===== src/rtl/decode_pkg.sv =====
// decode_pkg: opcodes, ALU ops, control-word bit positions and instruction field positions.
// Defining DECODE_WB_BYPASS_EN enables the same-cycle writeback bypass.
`ifndef INSTR_WIDTH
`define INSTR_WIDTH 16
`endif
`ifndef REGISTER_WIDTH
`define REGISTER_WIDTH 16
`endif
`ifndef IMMEDIATE_WIDTH
`define IMMEDIATE_WIDTH 6
`endif
package decode_pkg;
   typedef enum logic [3:0] {
      OP_NOP  = 4'd0,
      OP_ADD  = 4'd1,
      OP_SUB  = 4'd2,
      OP_AND  = 4'd3,
      OP_OR   = 4'd4,
      OP_XOR  = 4'd5,
      OP_ADDI = 4'd6,
      OP_LD   = 4'd7,
      OP_ST   = 4'd8
   } opcode_e;
   typedef enum logic [2:0] {
      ALU_ADD = 3'd0,
      ALU_SUB = 3'd1,
      ALU_AND = 3'd2,
      ALU_OR  = 3'd3,
      ALU_XOR = 3'd4
   } alu_op_e;
   localparam int CTRL_ALU_LSB = 0;
   localparam int CTRL_USE_IMM = 3;
   localparam int CTRL_MEM_RD  = 4;
   localparam int CTRL_MEM_WR  = 5;
   localparam int CTRL_REG_WR  = 6;
   localparam int CTRL_WD      = 7;
   localparam int OP_MSB  = 15;
   localparam int OP_LSB  = 12;
   localparam int RD_LSB  = 9;
   localparam int RS1_LSB = 6;
   localparam int RS2_LSB = 3;
   localparam int IDX_WD  = 3;
`ifdef DECODE_WB_BYPASS_EN
   localparam bit WB_BYPASS = 1'b1;
`else
   localparam bit WB_BYPASS = 1'b0;
`endif
endpackage


===== src/rtl/decode_regfile.sv =====
// decode_regfile: register file with two read ports, one write port, R0 tied to zero, optional write-to-read bypass.
// Bypass is present only when DECODE_WB_BYPASS_EN is defined.
module decode_regfile
   import decode_pkg::*;
#(
   parameter int reg_wd = 16,
   parameter int nregs  = 8
) (
   input  logic              clock,
   input  logic              reset,
   input  logic              we,
   input  logic [2:0]        wa,
   input  logic [reg_wd-1:0] wd,
   input  logic [2:0]        ra1,
   input  logic [2:0]        ra2,
   output logic [reg_wd-1:0] rd1,
   output logic [reg_wd-1:0] rd2
);
   logic [reg_wd-1:0] mem [nregs];
   // storage: cleared on reset, R0 writes dropped
   always_ff @(posedge clock or posedge reset)
      if (reset)
         for (int i = 0; i < nregs; i++) mem[i] <= '0;
      else if (we && wa != '0)
         mem[wa] <= wd;
   // reads: R0 is zero, otherwise the write data when bypassing a same-cycle write
   always_comb begin
      rd1 = (ra1 == '0) ? '0 : (WB_BYPASS && we && wa == ra1) ? wd : mem[ra1];
      rd2 = (ra2 == '0) ? '0 : (WB_BYPASS && we && wa == ra2) ? wd : mem[ra2];
   end
endmodule


===== src/rtl/decode_stage.sv =====
// decode_stage: instruction decode with register file read, RAW scoreboard stall and registered Execute interface.
// Defining DECODE_WB_BYPASS_EN lets a same-cycle writeback satisfy a pending source.
module decode_stage
   import decode_pkg::*;
#(
   parameter int instr_wd = `INSTR_WIDTH,
   parameter int reg_wd   = `REGISTER_WIDTH,
   parameter int imm_wd   = `IMMEDIATE_WIDTH,
   parameter int nregs    = 8
) (
   input  logic                clock,
   input  logic                reset,
   input  logic [instr_wd-1:0] instr_in,
   input  logic                instr_valid,
   output logic                stall_out,
   input  logic                wb_en,
   input  logic [2:0]          wb_addr,
   input  logic [reg_wd-1:0]   wb_data,
   output logic                enable_ex,
   output logic [reg_wd-1:0]   src1,
   output logic [reg_wd-1:0]   src2,
   output logic [reg_wd-1:0]   imm,
   output logic [CTRL_WD-1:0]  control_in,
   output logic [2:0]          rd_out
);
   localparam logic [nregs-1:0] ONE = {{(nregs-1){1'b0}}, 1'b1};
   logic [3:0]         op;
   logic [2:0]         rd, rs1, rs2, a2;
   logic               is_r, is_addi, is_ld, is_st, legal, use1, use2, hazard, accept, issue;
   alu_op_e            alu;
   logic [CTRL_WD-1:0] ctrl;
   logic [reg_wd-1:0]  imm_x, rd1, rd2;
   logic [nregs-1:0]   pend, set_m, clr_m, pend_n;
   assign op  = instr_in[OP_MSB:OP_LSB];
   assign rd  = instr_in[RD_LSB +: IDX_WD];
   assign rs1 = instr_in[RS1_LSB +: IDX_WD];
   assign rs2 = instr_in[RS2_LSB +: IDX_WD];
   assign imm_x = {{(reg_wd-imm_wd){instr_in[imm_wd-1]}}, instr_in[imm_wd-1:0]};
   // opcode decode into control word and source-register usage; ST reads rd as store data
   always_comb begin
      is_r    = (op >= OP_ADD) && (op <= OP_XOR);
      is_addi = op == OP_ADDI;
      is_ld   = op == OP_LD;
      is_st   = op == OP_ST;
      legal   = op <= OP_ST;
      alu = (op == OP_SUB) ? ALU_SUB : (op == OP_AND) ? ALU_AND :
            (op == OP_OR)  ? ALU_OR  : (op == OP_XOR) ? ALU_XOR : ALU_ADD;
      ctrl = '0;
      ctrl[CTRL_ALU_LSB +: 3] = is_r ? alu : ALU_ADD;
      ctrl[CTRL_USE_IMM] = is_addi | is_ld | is_st;
      ctrl[CTRL_MEM_RD]  = is_ld;
      ctrl[CTRL_MEM_WR]  = is_st;
      ctrl[CTRL_REG_WR]  = is_r | is_addi | is_ld;
      use1 = is_r | is_addi | is_ld | is_st;
      use2 = is_r | is_st;
      a2   = is_st ? rd : rs2;
   end
   // RAW hazard against the scoreboard and next scoreboard state (set beats clear, R0 never pending)
   always_comb begin
      hazard = (use1 && pend[rs1] && !(WB_BYPASS && wb_en && wb_addr == rs1)) ||
               (use2 && pend[a2]  && !(WB_BYPASS && wb_en && wb_addr == a2));
      stall_out = instr_valid & hazard;
      accept = instr_valid & ~hazard;
      issue  = accept & legal;
      set_m  = (issue && ctrl[CTRL_REG_WR] && rd != '0) ? ONE << rd : '0;
      clr_m  = wb_en ? ONE << wb_addr : '0;
      pend_n = ((pend & ~clr_m) | set_m) & ~ONE;
   end
   decode_regfile #(.reg_wd(reg_wd), .nregs(nregs)) u_rf (
      .clock(clock),
      .reset(reset),
      .we(wb_en),
      .wa(wb_addr),
      .wd(wb_data),
      .ra1(rs1),
      .ra2(a2),
      .rd1(rd1),
      .rd2(rd2)
   );
   // Execute interface: load on issue, otherwise a bubble with operands held
   always_ff @(posedge clock or posedge reset)
      if (reset) begin
         pend       <= '0;
         enable_ex  <= 1'b0;
         control_in <= '0;
         src1       <= '0;
         src2       <= '0;
         imm        <= '0;
         rd_out     <= '0;
      end else begin
         pend       <= pend_n;
         enable_ex  <= issue;
         control_in <= issue ? ctrl : '0;
         if (issue) begin
            src1   <= rd1;
            src2   <= rd2;
            imm    <= imm_x;
            rd_out <= rd;
         end
      end
endmodule


===== config.mk =====
export PLATFORM = asap7
export DESIGN_NAME = decode_stage
export DESIGN_NICKNAME = d
export VERILOG_FILES = /design/src/rtl/decode_pkg.sv /design/src/rtl/decode_regfile.sv /design/src/rtl/decode_stage.sv
export SDC_FILE = /design/constraint.sdc
export NUM_CORES = 1
export LEC_CHECK = 0
export BUFFER_PORTS_ARGS = -buffer_cell BUFx2_ASAP7_75t_R
export CAP_MARGIN = 20
export CORE_AREA = 1.2 1.2 19.2 19.4
export CORNER = TC
export CTS_BUF_LIST = BUFx16f_ASAP7_75t_R
export DETAILED_ROUTE_END_ITERATION = 10
export DIE_AREA = 0 0 20.4 20.6
export PLACE_DENSITY = 0.72
export SLEW_MARGIN = 30
export SYNTH_ARGS = -nofsm -noshare
export SYNTH_HDL_FRONTEND = slang
export SYNTH_SLANG_ARGS = --single-unit

===== constraint.sdc =====
# times in ps, capacitances in fF
create_clock -name clock -period 710 [get_ports clock]
set_clock_uncertainty 20 [all_clocks]
set_input_delay 35.5 -clock clock [delete_from_list [all_inputs] [get_ports clock]]
set_output_delay 35.5 -clock clock [all_outputs]
set_load 3 [all_outputs]

==> metrics, run 1 <==
status completed; fillers 1648; Root Driver BUFx16f; CP Capture Type output port; # clock sinks 168; clock latency reported for the late side of the worst-skew pair 63 ps; crit path from instr_in[12]; top cell type's share of synthesized area 0.442; Total GRT Usage 0.0978; Avg Vias per Cell 7.59; die area around 420 um^2; CP max stage delay 85 ps; period utilization 0.730; Data required, critical path 655 ps; Buf/Inv on CP 5; Final setup viols 0; min-delay worst type input pin to async pin; Ant. Diodes 0; Num CTS Buffers 17; DP HPWL roughly 2200 um; layout net count 1334; Critical Path AT 463 ps; Final Hold Fails 0; io pins 99; Starting Density 0.451; multi-input combinational cell area 67.4 um^2; largest net degree at the start of global routing 104; Slowest cell on crit path AO21x1; Pwr Density 5800 mW/mm^2; die height 20.6 um; Peak Freq 1.93 GHz; Non-Filler Instances 1440; max-slew violations 0; first-pass GRT wire length 5220 um; leading area contributor after synthesis DFFASRHQNx1; routability-driven placement congestion ratio 0.566; CP delay by family, top compound AO/OA/AOI/OAI gates; H-tree depth 4; cell count after synthesis 1060; 1st-pass router iterations 4; share of cells above drive strength 1 0.352; final worst path period need between 500 and 600 ps; CP Launch Type input pin; ANT nets after route 0; clock buffer depth 2; vias in the first global route 9393; DR WL M3 1690 um; yosys warns 1; Peak VDD IR 0.00290 V; Slew Limit Headroom 0.383; RSZ-0062 raised after global routing false; clock transition at the registers of the reported paths 12 ps; Iteration-0 DRC Markers 370; Avg Cell Area, Syn 0.136 um^2; Storage cell area about 64 um^2; setup_tns 0 ps; core area 319 um^2; post-CTS setup buffers 0; Slew @ Worst Pin between 150 and 200 ps; CTS tree done; Die X a little over 20 um; DR top layer M5; Setup CP Type input pin to output port; num rows 66; mapped cell area 144 um^2; count of cell types in the netlist 34; DR vias 10900; worst-path cell chain BUFx2, BUFx2, BUFx2, NOR3x1, NAND2x1, AO21x1, AO211x2, AND4x2, BUFx3, OA21x2, BUFx2; P_leak 114 nW; port buffer count 98; Synth Register Bits 168; M2 WL 1240 um; routed wl M4 459 um; register area share after synthesis 0.442; ys async rst share 1.00; DR WL/cell 2.40 um; max cap viols 0; top post-synthesis cells by count 191 x OA21x2, 176 x NAND2x1, 168 x DFFASRHQNx1; DRC Markers 0; Critical R2R Launch pend[2]; area grow syn2layout 14.7%; GR Overflow Total 0; final WL 3460 um; most common cell in the synthesized netlist OA21x2; CP most frequent cell BUFx2; Placed Cells ~1400; top cells by area, synth DFFASRHQNx1 44%, OA21x2 14%, NAND2x1 11%; largest fanout on the critical path 42; Most used DFF post-synth DFFASRHQNx1
-- worst register-to-register path, stage by stage, from the launching register on --
cell and delay [ps]:
DFFASRHQNx1 54, INVx1 22, AND5x1 44, AO21x1 19
AO211x2 24, AND4x2 40, BUFx3 52, OR3x1 47
OA21x2 22
-- layout make-up --
type / instances / share of cell area
Tie cell: 168 / 0.0445
Inverter: 112 / 0.0299
Timing Repair Buffer: 144 / 0.0674
Tap cell: 132 / 0.0233
Clock buffer: 17 / 0.0330
Sequential cell: 168 / 0.386
Clock inverter: 15 / 0.00795
Multi-Input combinational cell: 684 / 0.408
-- routing by layer --
layer	global-route usage	up-vias
M2	0.239	6079
M5	0.0156	0
M3	0.198	877
M4	0.0244	78
M7	0	-
M1	-	3895
M6	0	0
-- final timing paths --
kind	slack (ps)	cells past startpoint	to
setup / recovery	192	11	stall_out
hold / removal	4	3	u_rf.mem[46]
setup reg to reg	345	8	src1[5]
hold reg to reg	50	2	src2[12]
max in group asynchronous	512	4	src2[0]
min in group clock	4	3	u_rf.mem[2]
-- cells by family (layout without fill, tap and decap cells) --
kind of cell	count (synthesis)	after routing	share of synthesized area
and+or+nand+nor	303	303	0.187
DFF	168	168	0.442
other	1	168	0.000304
xor gates and xnor gates	1	1	0.00111
buffers and inverters	207	288	0.0893
AOI/OAI and AO/OA	380	380	0.280
-- report_power, final --
part           switching, mW  internal [mW]
clock network          0.128          0.174
registers             0.0481          0.327
logic                  0.135          0.147
-- layout by cell type, fill, tap and decap left out, types with 2 or more instances in the layout --
cell type,netlist,routed
OAI21x1,5,5
OR4x1,4,4
AND4x1,2,2
INVx4,0,6
OR2x2,3,3
BUFx2,86,128
AND3x1,27,27
OR3x2,2,2
TIEHIx1,1,168
AO211x2,2,2
BUFx12f,4,2
OA21x2,191,191
AOI21x1,17,17
BUFx3,1,13
AO221x1,18,18
OA22x2,5,5
DFFASRHQNx1,168,168
AND2x2,36,36
AO21x1,75,75
AND5x1,3,3
NAND2x1,176,176
BUFx16f,0,17
OR3x1,44,44
OA211x2,42,42
INVx5,0,2
NOR2x1,2,2
INVx6,0,4
INVx1,112,113
AO32x1,23,23
INVx2,0,2
-- repair_timing --
action                    CTS  global route
resized for setup           0             0
hold buffers               30             0
hold endpoints to repair  192             0
-- stage by stage --
step                      utilization  cell area (um^2)  setup slack [ps]  power, mW  hold slack [ps]
after floorplan                     -               151               197      0.609             22.0
after global placement          0.487               156               187      0.654             47.2
after detailed placement        0.489               156               216      0.658             48.0
after CTS                       0.517               165               195      0.960            0.587
after global routing            0.517               165               176      0.986             3.32
final                           0.517               165               192      0.958             3.82
-- registers in the layout (all words and copies together) (netlist names) --
name and flops:
rd_out 3, u_rf.mem 112, control_in 7, src2 16, pend 7, imm 6
src1 16, enable_ex 1
No activity file was read; power rests on OpenSTA's default activity.
==> run 2: changes to the inputs <==
==> constraint.sdc (replaced) <==
# times in ps, capacitances in fF
create_clock -name clock -period 500 [get_ports clock]
set_clock_uncertainty 20 [all_clocks]
set_input_delay 25 -clock clock [delete_from_list [all_inputs] [get_ports clock]]
set_output_delay 25 -clock clock [all_outputs]
set_load 3 [all_outputs]
==> metrics, run 2 (synthesis gave the netlist of run 1 again) <==
status completed; clock buffer depth 2; Setup CP Type input pin to output port; Peak Freq 2.28 GHz; Critical R2R Capture src1[7]; Comb pwr share 0.300; Critical Path AT 394 ps; Storage cell area 63.7 um^2; die area 420 um^2; 1st-pass router iterations 4; clock power share 0.308; fillers between 1500 and 2000; RSZ-0062 raised after global routing false; Top reg by flops u_rf.mem; first-pass GRT wire length 5240 um; DR WL/cell 2.33 um; layout net count 1372; GR Overflow Total 0; design area between 150 and 200 um^2; max cap viols 0; Pwr Density between 8000 and 9000 mW/mm^2; Final setup viols 0; setup_tns 0 ps; clock latency reported for the late side of the worst-skew pair 62 ps; dpl cell area 157 um^2; # clock sinks roughly 170; largest net degree at the start of global routing approximately 110; Total GRT Usage 0.0978; DP HPWL 2230 um; io pins 99; clock transition at the registers of the reported paths 12 ps; internal power 918 uW; die height 20.6 um; ANT nets after route 0; Design Power 1.35 mW; Peak VDD IR between 0.003 and 0.004 V; max-slew violations 0; Avg Vias per Cell ~7.5; Ant. Diodes 0; Hold Buf Count CTS 53; period utilization 0.878; switch share 0.320; Num CTS Buffers 17; commonest non-fill, non-tap cell in the layout OA21x2; port buffer count 98; Critical R2R Launch pend[3]; Slew Limit Headroom 0.277; multi-input combinational cell area between 60 and 70 um^2; final core occ 0.526; most frequent cells in the layout 191 x OA21x2, 176 x NAND2x1, 168 x DFFASRHQNx1, 168 x TIEHIx1, 152 x BUFx2; Reg power frac 0.392; CTS tree done; share of cells above drive strength 1 0.369; H-tree depth 4; largest fanout on the critical path 42; Iteration-0 DRC Markers 306; Regs by FF count u_rf.mem (112), src1 (16), src2 (16); Die X 20.4 um; Data required, critical path 455 ps; DR vias 11000; Post-Place Setup Slack 78.5 ps; core area 319 um^2; Slew @ Worst Pin around 230 ps; NetSw about 430 uW; max reg flops 112; flop-to-flop setup slack ~130 ps; P_leak approximately 120 nW; Root Driver BUFx16f; R2R cell count 8; DRC Markers 0; CP Launch Type input pin; min-delay worst type input pin to async pin; final worst path period need 439 ps; num rows 66; final setup margin just over 60 ps; final WL approximately 3400 um; area grow syn2layout 16.6%; Final Hold Fails 0; CP Capture Type output port; Starting Density 0.451; routability-driven placement congestion ratio 0.553; vias in the first global route 9691; Post-CTS Resized 0; post-CTS setup buffers 0
run 2: worst max path at each step:
stage,startpoint,cells after the start,end,slack [ps]
final,instr_in[14],11,stall_out,61
after global routing,instr_in[14],11,stall_out,52
after CTS,instr_in[14],11,stall_out,62
after detailed placement,instr_in[14],10,stall_out,79
after global placement,instr_in[14],10,stall_out,82
after floorplan,instr_in[13],10,control_in[2],144
run 2: worst max-delay path, stage by stage:
cell     delay, ps
BUFx2           15
BUFx2           29
OR3x2           48
OR3x2           45
BUFx3           37
AO21x1          32
AO211x2         24
AND4x2          22
BUFx3           49
OA21x2          38
BUFx2           24
run 2: area by class of cell:
cell class,instances,share of cell area
clock buffer,17,0.0325
clock inverter,15,0.00651
inverter,112,0.0294
multi-input combinational,684,0.402
sequential,168,0.379
tap,132,0.0229
tie,168,0.0438
timing repair buffer,182,0.0841
run 2: per-stage QoR:
stage / hold slack [ps] / instances
global route: 2.61 / 1478
CTS: 0.263 / 1477
detailed placement: 37.9 / 1392
finish: 2.54 / 1478
global placement: 37.3 / 1387
floorplan: 11.5 / 1227
run 2: metal layers:
metal  vias to the layer above  track usage  wire [um]
M3                         834        0.200       1720
M1                        3971            -          -
M2                        6161        0.235       1220
M5                           0       0.0167         54
M4                          57       0.0250        445
M7                           -            0          0
M6                           0            0          0
run 2: power groups by stage:
stage          clock network, mW  logic, mW  registers, mW
2_1_floorplan                  0      0.334          0.528
3_3_place_gp                   0      0.392          0.536
3_5_place_dp                   0      0.397          0.536
4_1_cts                    0.418      0.406          0.529
5_1_grt                    0.430      0.426          0.534
6_report                   0.416      0.406          0.530
==> run 3: changes to the inputs <==
--- a/config.mk
+++ b/config.mk
@@ -5,14 +5,15 @@
 export SDC_FILE = /design/constraint.sdc
 export NUM_CORES = 1
 export LEC_CHECK = 0
+export ABC_AREA = 1
 export BUFFER_PORTS_ARGS = -buffer_cell BUFx2_ASAP7_75t_R
-export CAP_MARGIN = 20
-export CORE_AREA = 1.2 1.2 19.2 19.4
+export CAP_MARGIN = 25
+export CORE_AREA = 1.2 1.2 25.3 25.5
 export CORNER = TC
 export CTS_BUF_LIST = BUFx16f_ASAP7_75t_R
 export DETAILED_ROUTE_END_ITERATION = 10
-export DIE_AREA = 0 0 20.4 20.6
-export PLACE_DENSITY = 0.72
+export DIE_AREA = 0 0 26.5 26.7
+export PLACE_DENSITY = 0.48
 export SLEW_MARGIN = 30
 export SYNTH_ARGS = -nofsm -noshare
 export SYNTH_HDL_FRONTEND = slang
==> metrics, run 3 <==
status completed; Iteration-0 DRC Markers 260; Root Driver BUFx16f; worst hold slack about 7.5 ps; Comb pwr share 0.303; Synth Register Bits roughly 170; num rows 89; max reg flops 112; most frequent cells in the layout 234 x AO21x1, 180 x BUFx2, 168 x DFFASRHQNx1, 168 x TIEHIx1, 117 x NOR2x1; CP Capture Type register; period utilization 0.821; Avg Cell Area, Syn 0.136 um^2; port buffer count 98; io pins 99; clock latency reported for the late side of the worst-skew pair ~65 ps; CP most frequent cell BUFx2; dpl cell area 154 um^2; Total GRT Usage 0.0680; 1st-pass router iterations 4; final WL 3960 um; P_leak 107 nW; final worst path period need just over 400 ps; mapped cell area about 140 um^2; largest net degree at the start of global routing 141; routability-driven placement congestion ratio 0.543; Setup CP Type input pin to register; top cells by area, synth DFFASRHQNx1 46%, AO21x1 15%, OA21x2 7.7%; Reg power frac 0.393; # clock sinks 168; core area 577 um^2; share of cells above drive strength 1 0.287; switch share 0.336; worst-path cell chain BUFx2, BUFx2, BUFx2, INVx1, NAND2x2, NOR2x2, NAND2x1, AND2x2, AOI21x1, AOI21x1, AOI211x1, BUFx6f, NOR2x1, AO21x1, BUFx2; Slowest cell on crit path AND2x2; NetSw between 400 and 500 uW; max-slew violations 0; yosys warns 1; clock transition at the registers of the reported paths 12 ps; Top reg by flops u_rf.mem; vias in the first global route between 9000 and 10000; DRC Markers 0; top post-synthesis cells by count 234 x AO21x1, 168 x DFFASRHQNx1, 117 x NOR2x1; Starting Density 0.238; Ant. Diodes 0; leading area contributor after synthesis DFFASRHQNx1; Peak VDD IR 0.00410 V; Die X 26.5 um; design area 166 um^2; Peak Freq 2.44 GHz; internal power 893 uW; Slew Limit Headroom 0.441; CP max stage delay about 63 ps; Slew @ Worst Pin between 150 and 200 ps; clock buffer depth 2; Critical R2R Launch pend[3]; Critical Path AT 430 ps; register area share after synthesis 0.464; clock power share 0.304; commonest non-fill, non-tap cell in the layout AO21x1; Pwr Density 8090 mW/mm^2; ys async rst share 1.00; CP Launch Type input pin; first-pass GRT wire length 5800 um; DR WL/cell approximately 2.6 um; count of cell types in the netlist 29; CTS tree done; Regs by FF count u_rf.mem (112), src1 (16), src2 (16); max cap viols 0; Post-Place Setup Slack 85.8 ps; H-tree depth 4; top cell type's share of synthesized area 0.464; DP HPWL 2510 um; cell count after synthesis between 1000 and 1500; DR vias 10500; die area 708 um^2; crit path from instr_in[13]; Final setup viols 0; Most used DFF post-synth DFFASRHQNx1; Final Hold Fails 0; layout net count around 1400; Data required, critical path slightly above 500 ps; Num CTS Buffers 17; min-delay worst type input pin to async pin; die height 26.7 um; Design Power 1.35 mW; area grow syn2layout 21.1%; ANT nets after route 0; GR Overflow Total 0; Avg Vias per Cell 6.94; setup_tns 0 ps; most common cell in the synthesized netlist AO21x1; largest fanout on the critical path between 40 and 50; RSZ-0062 raised after global routing false; R2R cell count 9; final setup margin 89.4 ps
-- run 3: metal layers --
| metal | up-vias | global-route usage | wire [um] |
|---|---|---|---|
| M1 | 3833 | - | - |
| M2 | 5975 | 0.166 | 1710 |
| M3 | 593 | 0.128 | 1830 |
| M4 | 69 | 0.0209 | 328 |
| M5 | 0 | 0.0177 | 90 |
| M6 | 0 | 0 | 0 |
| M7 | - | 0 | 0 |
-- run 3: repair_timing --
| item | CTS | global route |
|---|---|---|
| hold buffers | 82 | 0 |
| hold endpoints to repair | 161 | 0 |
| endpoints found under the setup margin | 0 | 0 |
| gates resized for setup | 0 | 0 |
| setup buffers | 0 | 0 |
-- run 3: power by group through the flow --
stage / Clock, mW / Combinational (mW) / Sequential, mW
after floorplan: 0 / 0.320 / 0.520
after global placement: 0 / 0.392 / 0.536
after detailed placement: 0 / 0.394 / 0.535
after CTS: 0.417 / 0.410 / 0.530
after global routing: 0.431 / 0.430 / 0.536
final: 0.409 / 0.407 / 0.529
-- run 3: stage by stage --
step | utilization | std cells
4_1_cts | 0.287 | 1508
2_1_floorplan | - | 1174
6_report | 0.288 | 1509
3_5_place_dp | 0.266 | 1395
5_1_grt | 0.288 | 1509
3_3_place_gp | 0.266 | 1395
-- run 3: worst paths after layout --
| check | slack, ps | endpoint |
|---|---|---|
| max | 89 | imm[2] |
| min | 8 | u_rf.mem[89] |
| max reg2reg | 154 | imm[2] |
| min reg2reg | 49 | pend[4] |
| max in group asynchronous | 332 | control_in[5] |
| min in group clock | 10 | rd_out[1] |
-- run 3: layout make-up --
class                      count  area [um^2]
clock inverter                14        0.875
clock buffer                  17         5.45
multi-input combinational    655         63.2
sequential                   168         63.7
tie                          168         7.35
timing repair buffer         207         16.1
fill                        2735          411
inverter                     102         4.56
tap                          178         5.19
-- run 3: worst max-delay path: cells and delay by family --
kind	cells	cell delay (ps)
buffers and inverters	6	133
AO/OA/AOI/OAI	4	96
AND/OR/NAND/NOR	5	151
-- run 3: kinds of logic (layout without fill, tap and decap cells) --
logic type | after synthesis | after routing | share of synthesized area
AOI/OAI and AO/OA | 426 | 426 | 0.309
and+or+nand+nor | 229 | 229 | 0.151
buffers and inverters | 183 | 340 | 0.0762
DFF | 168 | 168 | 0.464
other | 1 | 168 | 0.000318
